## config.mk

```make
export PLATFORM = asap7
export DESIGN_NAME = mem_stage
export DESIGN_NICKNAME = d
export VERILOG_FILES = /design/src/rtl/mem_stage_pkg.sv /design/src/rtl/mem_wb_reg.sv /design/src/rtl/mem_stage.sv
export SDC_FILE = /design/constraint.sdc
export NUM_CORES = 1
export LEC_CHECK = 0
export BUFFER_PORTS_ARGS = -buffer_cell BUFx2_ASAP7_75t_R
export CAP_MARGIN = 20
export CORE_UTILIZATION = 40
export CORNER = WC
export CTS_CLUSTER_SIZE = 28
export DETAILED_ROUTE_END_ITERATION = 8
export PLACE_DENSITY = 0.66
export REMOVE_ABC_BUFFERS = 1
export SKIP_LAST_GASP = 1
export SYNTH_ARGS = -nofsm -noshare
export SYNTH_HDL_FRONTEND = slang
export SYNTH_SLANG_ARGS = --single-unit
export TNS_END_PERCENT = 30
```

## constraint.sdc

```tcl
# times in ps, capacitances in fF
create_clock -name clk -period 630 [get_ports clk]
set_clock_uncertainty 5 [all_clocks]
set_input_delay 157.5 -clock clk [delete_from_list [all_inputs] [get_ports clk]]
set_output_delay 157.5 -clock clk [all_outputs]
set_load 0.5 [all_outputs]
```

## src/rtl/mem_stage_pkg.sv

```systemverilog
// rtl/mem_stage_pkg.sv - shared constants and types for the memory stage
package mem_stage_pkg;

   localparam int WORD = 16;

   localparam logic IDLE = 1'b0;
   localparam logic WAIT = 1'b1;

   typedef enum logic [1:0] {
      OP_NONE = 2'd0,
      OP_RD   = 2'd1,
      OP_WR   = 2'd2
   } mem_op_e;

   function automatic mem_op_e op_of(input logic rd, input logic wr);
      if (rd && !wr)
         return OP_RD;
      else if (wr && !rd)
         return OP_WR;
      else
         return OP_NONE;
   endfunction

endpackage

```

## src/rtl/mem_wb_reg.sv

```systemverilog
// rtl/mem_wb_reg.sv - MEM/WB pipeline register with load enable and bubble insert
module mem_wb_reg
   import mem_stage_pkg::*;
(
   input  logic            clk,
   input  logic            rst,
   input  logic            en,
   input  logic            bubble,
   input  logic            d_valid,
   input  logic [WORD-1:0] d_rdata,
   input  logic [WORD-1:0] d_aluout,
   input  logic            d_err,
   output logic            wb_valid,
   output logic [WORD-1:0] wb_rdata,
   output logic [WORD-1:0] wb_aluout,
   output logic            err
);

   always_ff @(posedge clk) begin
      if (rst || (en && bubble)) begin
         wb_valid  <= 1'b0;
         wb_rdata  <= '0;
         wb_aluout <= '0;
         err       <= 1'b0;
      end else if (en) begin
         wb_valid  <= d_valid;
         wb_rdata  <= d_rdata;
         wb_aluout <= d_aluout;
         err       <= d_err;
      end
   end

endmodule

```

## src/rtl/mem_stage.sv

```systemverilog
// rtl/mem_stage.sv - memory pipeline stage: issues loads/stores to a multi-cycle
// data memory, stalls until mem_done or timeout, and feeds the MEM/WB register
module mem_stage
   import mem_stage_pkg::*;
#(
   parameter int TIMEOUT   = 64,
   parameter int ALIGN_CHK = 1
) (
   input  logic            clk,
   input  logic            rst,
   input  logic            in_valid,
   input  logic [WORD-1:0] ALUOut,
   input  logic [WORD-1:0] ReadData2,
   input  logic            MemRead,
   input  logic            MemWrite,
   output logic [WORD-1:0] mem_addr,
   output logic [WORD-1:0] mem_wdata,
   output logic            mem_rd,
   output logic            mem_wr,
   input  logic [WORD-1:0] mem_rdata,
   input  logic            mem_done,
   output logic            stall,
   output logic            wb_valid,
   output logic [WORD-1:0] wb_rdata,
   output logic [WORD-1:0] wb_aluout,
   output logic            err
);

   localparam int CW = $clog2(TIMEOUT) + 1;
   localparam logic ALIGN_ON = (ALIGN_CHK != 0);

   logic            state;
   logic [CW-1:0]   cnt;
   logic [WORD-1:0] lat_addr;
   logic [WORD-1:0] lat_wdata;
   mem_op_e         lat_op;

   logic            acc;
   logic            bad;
   logic            issue;
   logic            timeout_hit;

   logic            d_valid;
   logic [WORD-1:0] d_rdata;
   logic [WORD-1:0] d_aluout;
   logic            d_err;

   assign acc   = in_valid & (MemRead ^ MemWrite);
   assign bad   = in_valid & ((MemRead & MemWrite) |
                              (ALIGN_ON & (MemRead | MemWrite) & ALUOut[0]));
   assign issue = acc & ~bad;

   // A done arriving on the last allowed wait cycle still wins over the abort.
   assign timeout_hit = (state == WAIT) && !mem_done && (cnt == CW'(TIMEOUT - 1));

   always_comb begin
      mem_addr  = '0;
      mem_wdata = '0;
      mem_rd    = 1'b0;
      mem_wr    = 1'b0;
      stall     = 1'b0;
      d_valid   = in_valid;
      d_aluout  = ALUOut;
      d_rdata   = '0;
      d_err     = bad;
      if (state == IDLE) begin
         if (issue) begin
            mem_addr  = ALUOut;
            mem_wdata = ReadData2;
            mem_rd    = MemRead;
            mem_wr    = MemWrite;
            stall     = ~mem_done;
            if (MemRead && mem_done)
               d_rdata = mem_rdata;
         end
      end else begin
         mem_addr  = lat_addr;
         mem_wdata = lat_wdata;
         mem_rd    = (lat_op == OP_RD);
         mem_wr    = (lat_op == OP_WR);
         stall     = ~mem_done & ~timeout_hit;
         d_valid   = 1'b1;
         d_aluout  = lat_addr;
         d_err     = timeout_hit;
         if (mem_done && lat_op == OP_RD)
            d_rdata = mem_rdata;
      end
   end

   always_ff @(posedge clk) begin
      if (rst) begin
         state     <= IDLE;
         cnt       <= '0;
         lat_addr  <= '0;
         lat_wdata <= '0;
         lat_op    <= OP_NONE;
      end else if (state == IDLE) begin
         cnt <= '0;
         if (issue && !mem_done) begin
            state     <= WAIT;
            lat_addr  <= ALUOut;
            lat_wdata <= ReadData2;
            lat_op    <= op_of(MemRead, MemWrite);
         end
      end else begin
         if (mem_done || timeout_hit) begin
            state  <= IDLE;
            cnt    <= '0;
            lat_op <= OP_NONE;
         end else begin
            cnt <= cnt + CW'(1);
         end
      end
   end

   // Nothing downstream of MEM/WB can stall, so the register loads every edge.
   mem_wb_reg u_mem_wb_reg (
      .clk       (clk),
      .rst       (rst),
      .en        (1'b1),
      .bubble    (stall),
      .d_valid   (d_valid),
      .d_rdata   (d_rdata),
      .d_aluout  (d_aluout),
      .d_err     (d_err),
      .wb_valid  (wb_valid),
      .wb_rdata  (wb_rdata),
      .wb_aluout (wb_aluout),
      .err       (err)
   );

endmodule
```

Word level (Yosys, flattened, before mapping)
Index checks and enable logic that the tools add are counted.
{"block": "word_totals", "register_bits": 76, "in_bits": 54, "out_inout_bits": 69, "elab_cells": 68}
{"block": "classes", "n_addsub": 1, "eq_ne": 4, "n_mux": 25, "n_bitwise": 13, "reduce_logical": 16}
{"cell": "$mux W16", "count": 9}
{"cell": "$mux W1", "count": 11}
{"cell": "$mux W2", "count": 5}
{"cell": "$add A7 B1 Y7 const B", "count": 1}
{"cell": "$eq A7 B6 Y1 const B", "count": 1}
{"cell": "$logic_and A1 B1 Y1", "count": 7}
{"cell": "$and A1 B1 Y1", "count": 6}
{"cell": "$not A1 Y1", "count": 4}
{"cell": "$reduce_and A2 Y1", "count": 2}
{"cell": "$logic_not A1 Y1", "count": 3}
{"cell": "$reduce_or A3 Y1", "count": 1}
{"cell": "$eq A2 B1 Y1 const B", "count": 1}
{"cell": "$eq A2 B2 Y1 const B", "count": 1}
{"cell": "$logic_or A1 B1 Y1", "count": 2}
{"cell": "$ne A2 B1 Y1 const B", "count": 1}
{"cell": "$or A1 B1 Y1", "count": 2}
{"cell": "$reduce_bool A2 Y1", "count": 1}
{"cell": "$xor A1 B1 Y1", "count": 1}

Logic depth before layout (Yosys ltp)
Gate-level depths: netlist of the first run.
{"block": "depth", "ltp_word": 9, "ltp_mapped": 8, "mapped_depth_nobuf": 4}

By module
Synthesis of the first run repeated with hierarchy kept, for this count alone.
{"block": "hier_totals", "cells_unflattened": 511, "area_unflattened_um2": 61.659}
{"module": "mem_stage", "n_inst": 1, "cells_each": 325, "area_each_um2": 38.404, "seq_area_each_um2": 12.247}
{"module": "mem_wb_reg", "n_inst": 1, "cells_each": 186, "area_each_um2": 23.255, "seq_area_each_um2": 9.914}

Worst setup path before layout of the first run
Ideal clock, no wire load.
{"block": "synth_path", "path_type": "input to output", "startpoint": "input MemRead", "endpoint": "output stall", "t_arrival_ps": 408.1, "required_ps": 467.5, "slack_ps": 59.4, "path_stages": 6, "path_buffers": 3, "path_cell_list": "BUFx6f -> XOR2x2 -> AND5x1 -> BUFx2 -> OR2x2 -> BUFx2"}
{"block": "synth_via", "elab_chain_cells": 8, "elab_cells_between_ends": 11, "classes_between": "2 x mux; 9 x bitwise"}
{"item": "start, declared", "line": "mem_stage.sv:14", "text": "input logic MemRead,"}
{"item": "$or A1 B1 Y1", "line": "mem_stage.sv:50", "text": "(ALIGN_ON & (MemRead | MemWrite) & ALUOut[0]));"}
{"item": "$and A1 B1 Y1", "line": "mem_stage.sv:50"}
{"item": "$or A1 B1 Y1", "line": "mem_stage.sv:49", "text": "assign bad = in_valid & ((MemRead & MemWrite) |"}
{"item": "$and A1 B1 Y1", "line": "mem_stage.sv:49"}
{"item": "$not A1 Y1", "line": "mem_stage.sv:51", "text": "assign issue = acc & ~bad;"}
{"item": "$and A1 B1 Y1 *", "line": "mem_stage.sv:51"}
{"item": "$mux W1 *", "line": "mem_stage.sv:67", "text": "if (issue) begin"}
{"item": "$mux W1 *", "line": "mem_stage.sv:66", "text": "if (state == IDLE) begin"}
{"item": "end, declared", "line": "mem_stage.sv:22", "text": "output logic stall,"}
Every way passes the cells marked *; elsewhere a longest branch is shown, timed or not.

Final worst setup path of the first run
{"block": "layout_path", "startpoint": "register cnt[0]", "endpoint": "output stall"}
{"block": "layout_via", "elab_chain_cells": 5}
{"item": "start, declared", "line": "mem_stage.sv:33", "text": "logic [CW-1:0] cnt;"}
{"item": "start signal, assigned", "line": "mem_stage.sv:111", "text": "cnt <= cnt + CW'(1);"}
{"item": "$eq A7 B6 Y1", "line": "mem_stage.sv:54", "text": "assign timeout_hit = (state == WAIT) && !mem_done && (cnt == CW'(TIMEOUT - 1));"}
{"item": "$logic_and A1 B1 Y1", "line": "mem_stage.sv:54"}
{"item": "$not A1 Y1", "line": "mem_stage.sv:81", "text": "stall = ~mem_done & ~timeout_hit;"}
{"item": "$and A1 B1 Y1", "line": "mem_stage.sv:81"}
{"item": "$mux W1", "line": "mem_stage.sv:66"}
No other way between the ends.

==> results of run 1 <==
## cell usage after synthesis
cell type,number,share of area
NOR3x1,1,0.0032
AO21x1,31,0.055
AND4x1,2,0.0041
AND5x1,2,0.0047
BUFx4f,1,0.0024
BUFx6f,1,0.0029
OR5x1,2,0.0047
AO32x1,2,0.0047
AO22x1,16,0.042
OR2x2,19,0.034
AND3x1,8,0.014
NAND2x1,18,0.032
OA21x2,1,0.0021
OR3x1,1,0.0018
OA31x2,2,0.0088
OAI21x1,1,0.0024
OA211x2,35,0.082
AND2x2,34,0.060
INVx1,60,0.053
NOR2x1,19,0.034
XNOR2x1,1,0.0035
DFFHQNx1,76,0.45
MAJx2,1,0.0027
XOR2x2,3,0.0097
AO33x2,1,0.0029
BUFx2,56,0.082
BUFx3,2,0.0035
## how the worst max path moves through the flow
stage	endpoint	slack, ps	cells past startpoint
2_1_floorplan	lat_op[1]$_SDFFE_PP0P_	-226	4
3_3_place_gp	mem_wr	43	6
3_5_place_dp	mem_wdata[7]	36	6
4_1_cts	mem_rd	14	4
5_1_grt	stall	9	4
6_report	stall	29	4
## sequential cells by signal, summed over array words and instances (netlist names)
name,cells
state,1
cnt,7
lat_wdata,16
u_mem_wb_reg.err,1
u_mem_wb_reg.wb_aluout,16
u_mem_wb_reg.wb_rdata,16
lat_op,2
lat_addr,16
u_mem_wb_reg.wb_valid,1
## per-stage QoR
stage | util | setup slack (ps) | cell area, um^2 | cells
2_1_floorplan | - | -226 | 45.0 | 336
5_1_grt | 0.493 | 9.03 | 59.0 | 560
3_3_place_gp | 0.475 | 42.8 | 56.8 | 544
4_1_cts | 0.493 | 13.8 | 59.0 | 560
6_report | 0.493 | 29.2 | 59.0 | 560
3_5_place_dp | 0.475 | 36.4 | 56.8 | 544
## critical path, cell delays in order (launching register included)
cell and delay (ps):
DFFHQNx1 107, OR5x1 105, OA31x2 63, OR2x2 43, BUFx2 30
## power by group through the flow
stage	Combinational, W	Sequential (W)	Clock [W]
2_1_floorplan	0.0000141	0.000123	0
3_3_place_gp	0.0000258	0.000123	0
3_5_place_dp	0.0000260	0.000123	0
4_1_cts	0.0000261	0.000119	0.0000898
5_1_grt	0.0000275	0.000119	0.0000930
6_report	0.0000258	0.000119	0.0000881
## repair_timing
action,CTS,global route
resized for setup,0,1
endpoints found under the hold margin,0,0
setup endpoints to repair,0,1
## per-layer routing
| layer | share of wire | GRT usage | vias up |
|---|---|---|---|
| M5 | 0.065 | 0.0326 | 0 |
| M3 | 0.42 | 0.111 | 184 |
| M1 | - | - | 1404 |
| M7 | 0 | 0 | - |
| M4 | 0.099 | 0.0346 | 72 |
| M6 | 0 | 0 | 0 |
| M2 | 0.41 | 0.140 | 1686 |
## final cells by class
type | instances | share of cell area
timing repair buffer | 128 | 0.160
inverter | 60 | 0.0450
clock buffer | 15 | 0.0358
multi-input combinational | 200 | 0.343
tap | 80 | 0.0395
sequential | 76 | 0.376
clock inverter | 1 | 0.00124
## kinds of logic (layout without fill, tap and decap cells)
family          after synthesis  in the layout
flops                        76             76
simple gates                106            106
fa+ha+maj                     1              1
xor+xnor                      4              4
buf+inv                     120            204
compound gates               89             89
==> metrics, run 1 <==
outcome=completed; Final #Nets=529; share of post-route cells with drive strength above 1=0.506; hold buffers post-CTS=0; Worst Hold Depth=2; min Tclk post-route=601 ps; area of the multi-input gates=20.2 um^2; reg-to-reg startpoint=state$_SDFF_PP0_; worst hold slack=89.3 ps; sequential share of power=0.510; chip width=13.1 um; Int Pwr=0.000182 W; P_leak=789 nW; vias in the first global route=3,212; r2r endpoint=lat_op[1]$_SDFFE_PP0P_; htree depth=3; Pwr Density=3940 mW/mm^2; wire per inst=1.60 um; most common cell after layout, fill and taps aside=BUFx2; CP startpoint=cnt[0]$_SDFF_PP0_; post-route ant nets=0; Seq/Total Area, Yosys=0.448; largest net degree at the start of global routing=49; Net Switching=0.0000494 W; worst-case clock buffer depth=2; Final period util=0.954; Peak Freq=1.66 GHz; final wirelength=898 um; crit end category=primary output; Synthesis Warnings=1; vias per cell=5.98; path category of the worst min-delay check=in2reg; routed vias=3,346; xor/xnor share of the synthesized area=0.0133; worst skew pair latency=90 ps; Slew @ Worst Pin=192 ps; Compound-Gate Fraction of Synth Area=0.201; max_cap viols=0; worst r2r path cells=5; Worst setup SP type=register; switching part of the total=0.212; CP required=468 ps; main combinational cell family by area after synthesis=compound AO/OA/AOI/OAI gates; most frequent cells in the layout=BUFx2 (127), DFFHQNx1 (75), INVx1 (58); clock slew at the register clock pins of the worst setup and hold paths=34 ps; Mapped Cells=396; Rows=40; CTS Sinks=76; Power Total=0.000233 W; r2r setup slk=154 ps; DP HPWL=653 um; CTS tree=done; synthesized-area fraction occupied by adder cells=0.00265; Crit Path Category=reg2out; Ant. Diodes=0; Core Area=120 um^2; Root Driver=BUFx4; wl on M2=370 um; Area Overhead vs Synth=19.1%; height of the die=13.1 um; Num CTS Buffers=9; DR WL M4=89 um; PortBufs=122; CP arrival=438 ps; final setup fails=0; peak supply drop=2000 uV; DRC=0; Fin. Hold Viols=0; setup bufs post-CTS=0; syn_area_per_cell=0.125 um^2; Slew HR=0.400; register area=22.2 um^2; 1st-iter DRT viols=48; WL M3=380 um; num ports=123; global-route wire length before repair=1460 um; setup TNS=0 ps; Worst Hold Launch=mem_rdata[13]; post-synthesis simple-gate area fraction=0.192; Max FO, Critical Path=6; synth unique cells=27; Tot GR Track Use=0.0641; Post-Syn Area=49.5 um^2; Comb pwr share=0.111; clock share of power=0.379; Yosys reg bits=76; Starting Density=0.414; Final Wtd Congestion=0.540; RSZ-0062 raised after global routing=no; die area=172 um^2; Overflow after GRT=0; Hold Path Sink=u_mem_wb_reg.wb_rdata[13]$_SDFF_PP0_; Final Max Tran Viols=0; first drt pass iteration count=2; fill count=591
Note: power is estimated with default switching activity, not from simulation.
==> inputs of run 2 (changes only) <==
Settings changed: CTS_BUF_LIST from default to BUFx16f_ASAP7_75t_R.
==> metrics, run 2 (same netlist as run 1, synthesis figures left out) <==
outcome=completed; 1st-iter DRT viols=59; Starting Density=0.414; Tot GR Track Use=0.0645; path category of the worst min-delay check=reg2reg; P_leak=822 nW; max_cap viols=0; Area Overhead vs Synth=21.8%; htree depth=3; Num CTS Buffers=9; CTS tree=done; hold buffers post-CTS=0; post-route ant nets=0; Rows=40; post-place setup slack=36.4 ps; PortBufs=122; DRC=0; vias per cell=5.92; Ant. Diodes=0; final setup margin=33.5 ps; CP required=468 ps; most common cell after layout, fill and taps aside=BUFx2; worst-case clock buffer depth=2; height of the die=13.1 um; Core Area=120 um^2; global-route wire length before repair=1470 um; final setup fails=0; DP Area=56.8 um^2; Slew HR=0.400; design area=60.3 um^2; Slew @ Worst Pin=192 ps; CP arrival=434 ps; Fin. Hold Viols=0; peak supply drop=2700 uV; Pwr Density=4620 mW/mm^2; RSZ-0062 raised after global routing=no; Power Total=0.000279 W; Final Wtd Congestion=0.540; crit end category=primary output; first drt pass iteration count=2; DP HPWL=653 um; largest net degree at the start of global routing=49; vias in the first global route=3,235; Final #Nets=529; worst skew pair latency=64 ps; final wirelength=901 um; Final Max Tran Viols=0; num ports=123; Max FO, Critical Path=32; setup bufs post-CTS=0; Crit Path Category=in2out; Final period util=0.947; routed vias=3,315; CTS Sinks=76; Root Driver=BUFx16f; die area=172 um^2; clock slew at the register clock pins of the worst setup and hold paths=15 ps; Peak Freq=1.68 GHz; most frequent cells in the layout=BUFx2 (125), DFFHQNx1 (75), INVx1 (61); min Tclk post-route=596 ps; Worst setup SP type=primary input; chip width=13.1 um; Overflow after GRT=0; setup TNS=0 ps; post-cts resize count=0; wire per inst=1.61 um; share of post-route cells with drive strength above 1=0.500
[run 2: changes by cell type in the layout (fill, tap and decap cells not counted), sizes merged]
cell  previous run  this run
BUF            143       138
INV             61        66
[run 2: path summary, 6_finish.rpt]
path / end / startpoint / slack [ps] / depth (start not counted)
max: mem_wdata[3] / MemWrite / 34 / 6
min: cnt[4]$_SDFF_PP0_ / cnt[4]$_SDFF_PP0_ / 92 / 2
max reg2reg: lat_op[1]$_SDFFE_PP0P_ / state$_SDFF_PP0_ / 117 / 5
min reg2reg: cnt[4]$_SDFF_PP0_ / cnt[4]$_SDFF_PP0_ / 92 / 2
[run 2: power breakdown]
| part | leakage, nW | switching [W] | internal (W) |
|---|---|---|---|
| Sequential | 200 | 0.00000165 | 0.000119 |
| Clock | 74.6 | 0.0000458 | 0.0000867 |
| Combinational | 548 | 0.0000107 | 0.0000146 |
[run 2: routing by layer]
| metal | track usage | part of all wire | wire, um |
|---|---|---|---|
| M2 | 0.141 | 0.42 | 379 |
| M3 | 0.112 | 0.42 | 380 |
| M4 | 0.0339 | 0.092 | 83 |
| M5 | 0.0333 | 0.063 | 57 |
| M6 | 0 | 0 | 0 |
| M7 | 0 | 0 | 0 |
[run 2: worst max-delay path, stage by stage]
cell and delay (ps):
BUFx2 36, XOR2x2 56, AND4x1 46, BUFx5 57, AO22x1 44, BUFx2 28
[run 2: per-stage QoR]
stage | hold slack (ps) | util | std cells
final | 92.2 | 0.505 | 560
after global routing | 96.4 | 0.505 | 560
after CTS | 92.6 | 0.505 | 560
after detailed placement | 91.6 | 0.475 | 544
after global placement | 92.2 | 0.475 | 544
after floorplan | 88.7 | - | 336
[run 2: cell type report]
type                       instances  area [um^2]
tap                               80         2.33
timing repair buffer             128         9.43
inverter                          60         2.64
fill                             595         59.2
clock inverter                     6        0.335
clock buffer                      10         3.21
sequential                        76         22.2
multi-input combinational        200         20.2
==> inputs of run 3 (changes only) <==
Settings changed: CORE_ASPECT_RATIO from default to 1.25.
==> metrics, run 3 (same netlist as run 1, synthesis figures left out) <==
outcome=completed; DR WL M4=76 um; htree depth=3; post-route ant nets=0; buffers plus inverters on the worst setup path=2; global-route wire length before repair=1480 um; Slew HR=0.367; Rows=45; P_leak=828 nW; Ant. Diodes=0; crit end category=primary output; final setup fails=0; reg-to-reg startpoint=state$_SDFF_PP0_; Final Wtd Congestion=0.531; Fin. Hold Viols=0; WL M3=437 um; crit path cell chain=BUFx2, NOR2x1, AO21x1, BUFx2; Max stage delay on crit path=126 ps; worst-case clock buffer depth=2; PortBufs=122; post-layout util=0.507; final wirelength=926 um; WP depth=4; peak supply drop=2140 uV; DP HPWL=673 um; vias per cell=5.86; most common cell after layout, fill and taps aside=BUFx2; Worst Hold Depth=2; CTS tree=done; Max FO, Critical Path=31; path category of the worst min-delay check=reg2reg; Pwr Density=4700 mW/mm^2; final setup margin=25.6 ps; r2r setup slk=126 ps; CP arrival=442 ps; wire per inst=1.62 um; DRC=0; share of post-route cells with drive strength above 1=0.504; Most common cell on crit path=BUFx2; post-place setup slack=39.4 ps; hold buffers post-CTS=0; wl on M2=322 um; Final Max Tran Viols=0; Crit Path Category=reg2out; r2r endpoint=lat_op[1]$_SDFFE_PP0P_; Peak Freq=1.65 GHz; area of the multi-input gates=20.2 um^2; chip width=12.0 um; worst skew pair latency=66 ps; min Tclk post-route=604 ps; worst hold slack=94.1 ps; post-cts resize count=0; Final period util=0.959; Num CTS Buffers=9; Core Area=120 um^2; max_cap viols=0; worst r2r path cells=5; routed vias=3,343; RSZ-0062 raised after global routing=no; Tot GR Track Use=0.0670; first drt pass iteration count=4; most frequent cells in the layout=BUFx2 (126), DFFHQNx1 (75), INVx1 (59); Final #Nets=529; Starting Density=0.412; clock slew at the register clock pins of the worst setup and hold paths=16 ps; register area=22.2 um^2; largest net degree at the start of global routing=49; fill count=641; Slew @ Worst Pin=202 ps; vias in the first global route=3,403; die area=173 um^2; Worst Hold Launch=cnt[4]$_SDFF_PP0_; Worst setup SP type=register; 1st-iter DRT viols=76; num ports=123; Overflow after GRT=0; CTS Sinks=76; CP required=468 ps; Area Overhead vs Synth=22.9%; Hold Path Sink=cnt[4]$_SDFF_PP0_; height of the die=14.4 um; critical path's top delay family=buffers and inverters; slowest CP cell=BUFx2; setup bufs post-CTS=0; Root Driver=BUFx16f
==> run 3: stage by stage <==
stage / instance area (um^2) / setup TNS (ps) / total power [W] / cells
finish: 60.8 / 0 / 0.000286 / 570
global route: 60.8 / 0 / 0.000293 / 570
CTS: 60.8 / 0 / 0.000288 / 570
detailed placement: 57.1 / 0 / 0.000149 / 554
global placement: 57.1 / 0 / 0.000149 / 554
floorplan: 45.0 / -6911 / 0.000137 / 336
==> run 3: per-layer routing <==
metal / share of wire / GRT usage
M7: 0 / 0
M6: 0 / 0
M4: 0.082 / 0.0293
M3: 0.47 / 0.134
M5: 0.097 / 0.0471
M2: 0.35 / 0.118
==> run 3: cell type report <==
| class | instances | share of cell area |
|---|---|---|
| sequential | 76 | 0.364 |
| timing repair buffer | 128 | 0.155 |
| multi-input combinational | 200 | 0.332 |
| clock buffer | 10 | 0.0527 |
| tap | 90 | 0.0431 |
| inverter | 60 | 0.0434 |
| clock inverter | 6 | 0.00887 |
==> run 3: worst register-to-register path, delay by kind of cell, from the launching register on <==
family          cells  stage delay, ps
buf+inv             2             140
simple gates        1              80
compound gates      2             161
flops               1             112
==> run 3: worst max-delay path by stage <==
stage                     startpoint                     end  slack [ps]
floorplan           state$_SDFF_PP0_  lat_op[1]$_SDFFE_PP0P_        -226
global placement            MemWrite                  mem_wr          40
detailed placement          MemWrite                  mem_wr          39
CTS                 state$_SDFF_PP0_            mem_addr[13]          24
global route        state$_SDFF_PP0_            mem_addr[13]          11
finish              state$_SDFF_PP0_            mem_addr[13]          26
==> run 3: power by group <==
group	internal (W)	switching, W
clock	0.0000889	0.0000505
combinational	0.0000146	0.0000108
sequential	0.000118	0.00000165
total	0.000222	0.0000630
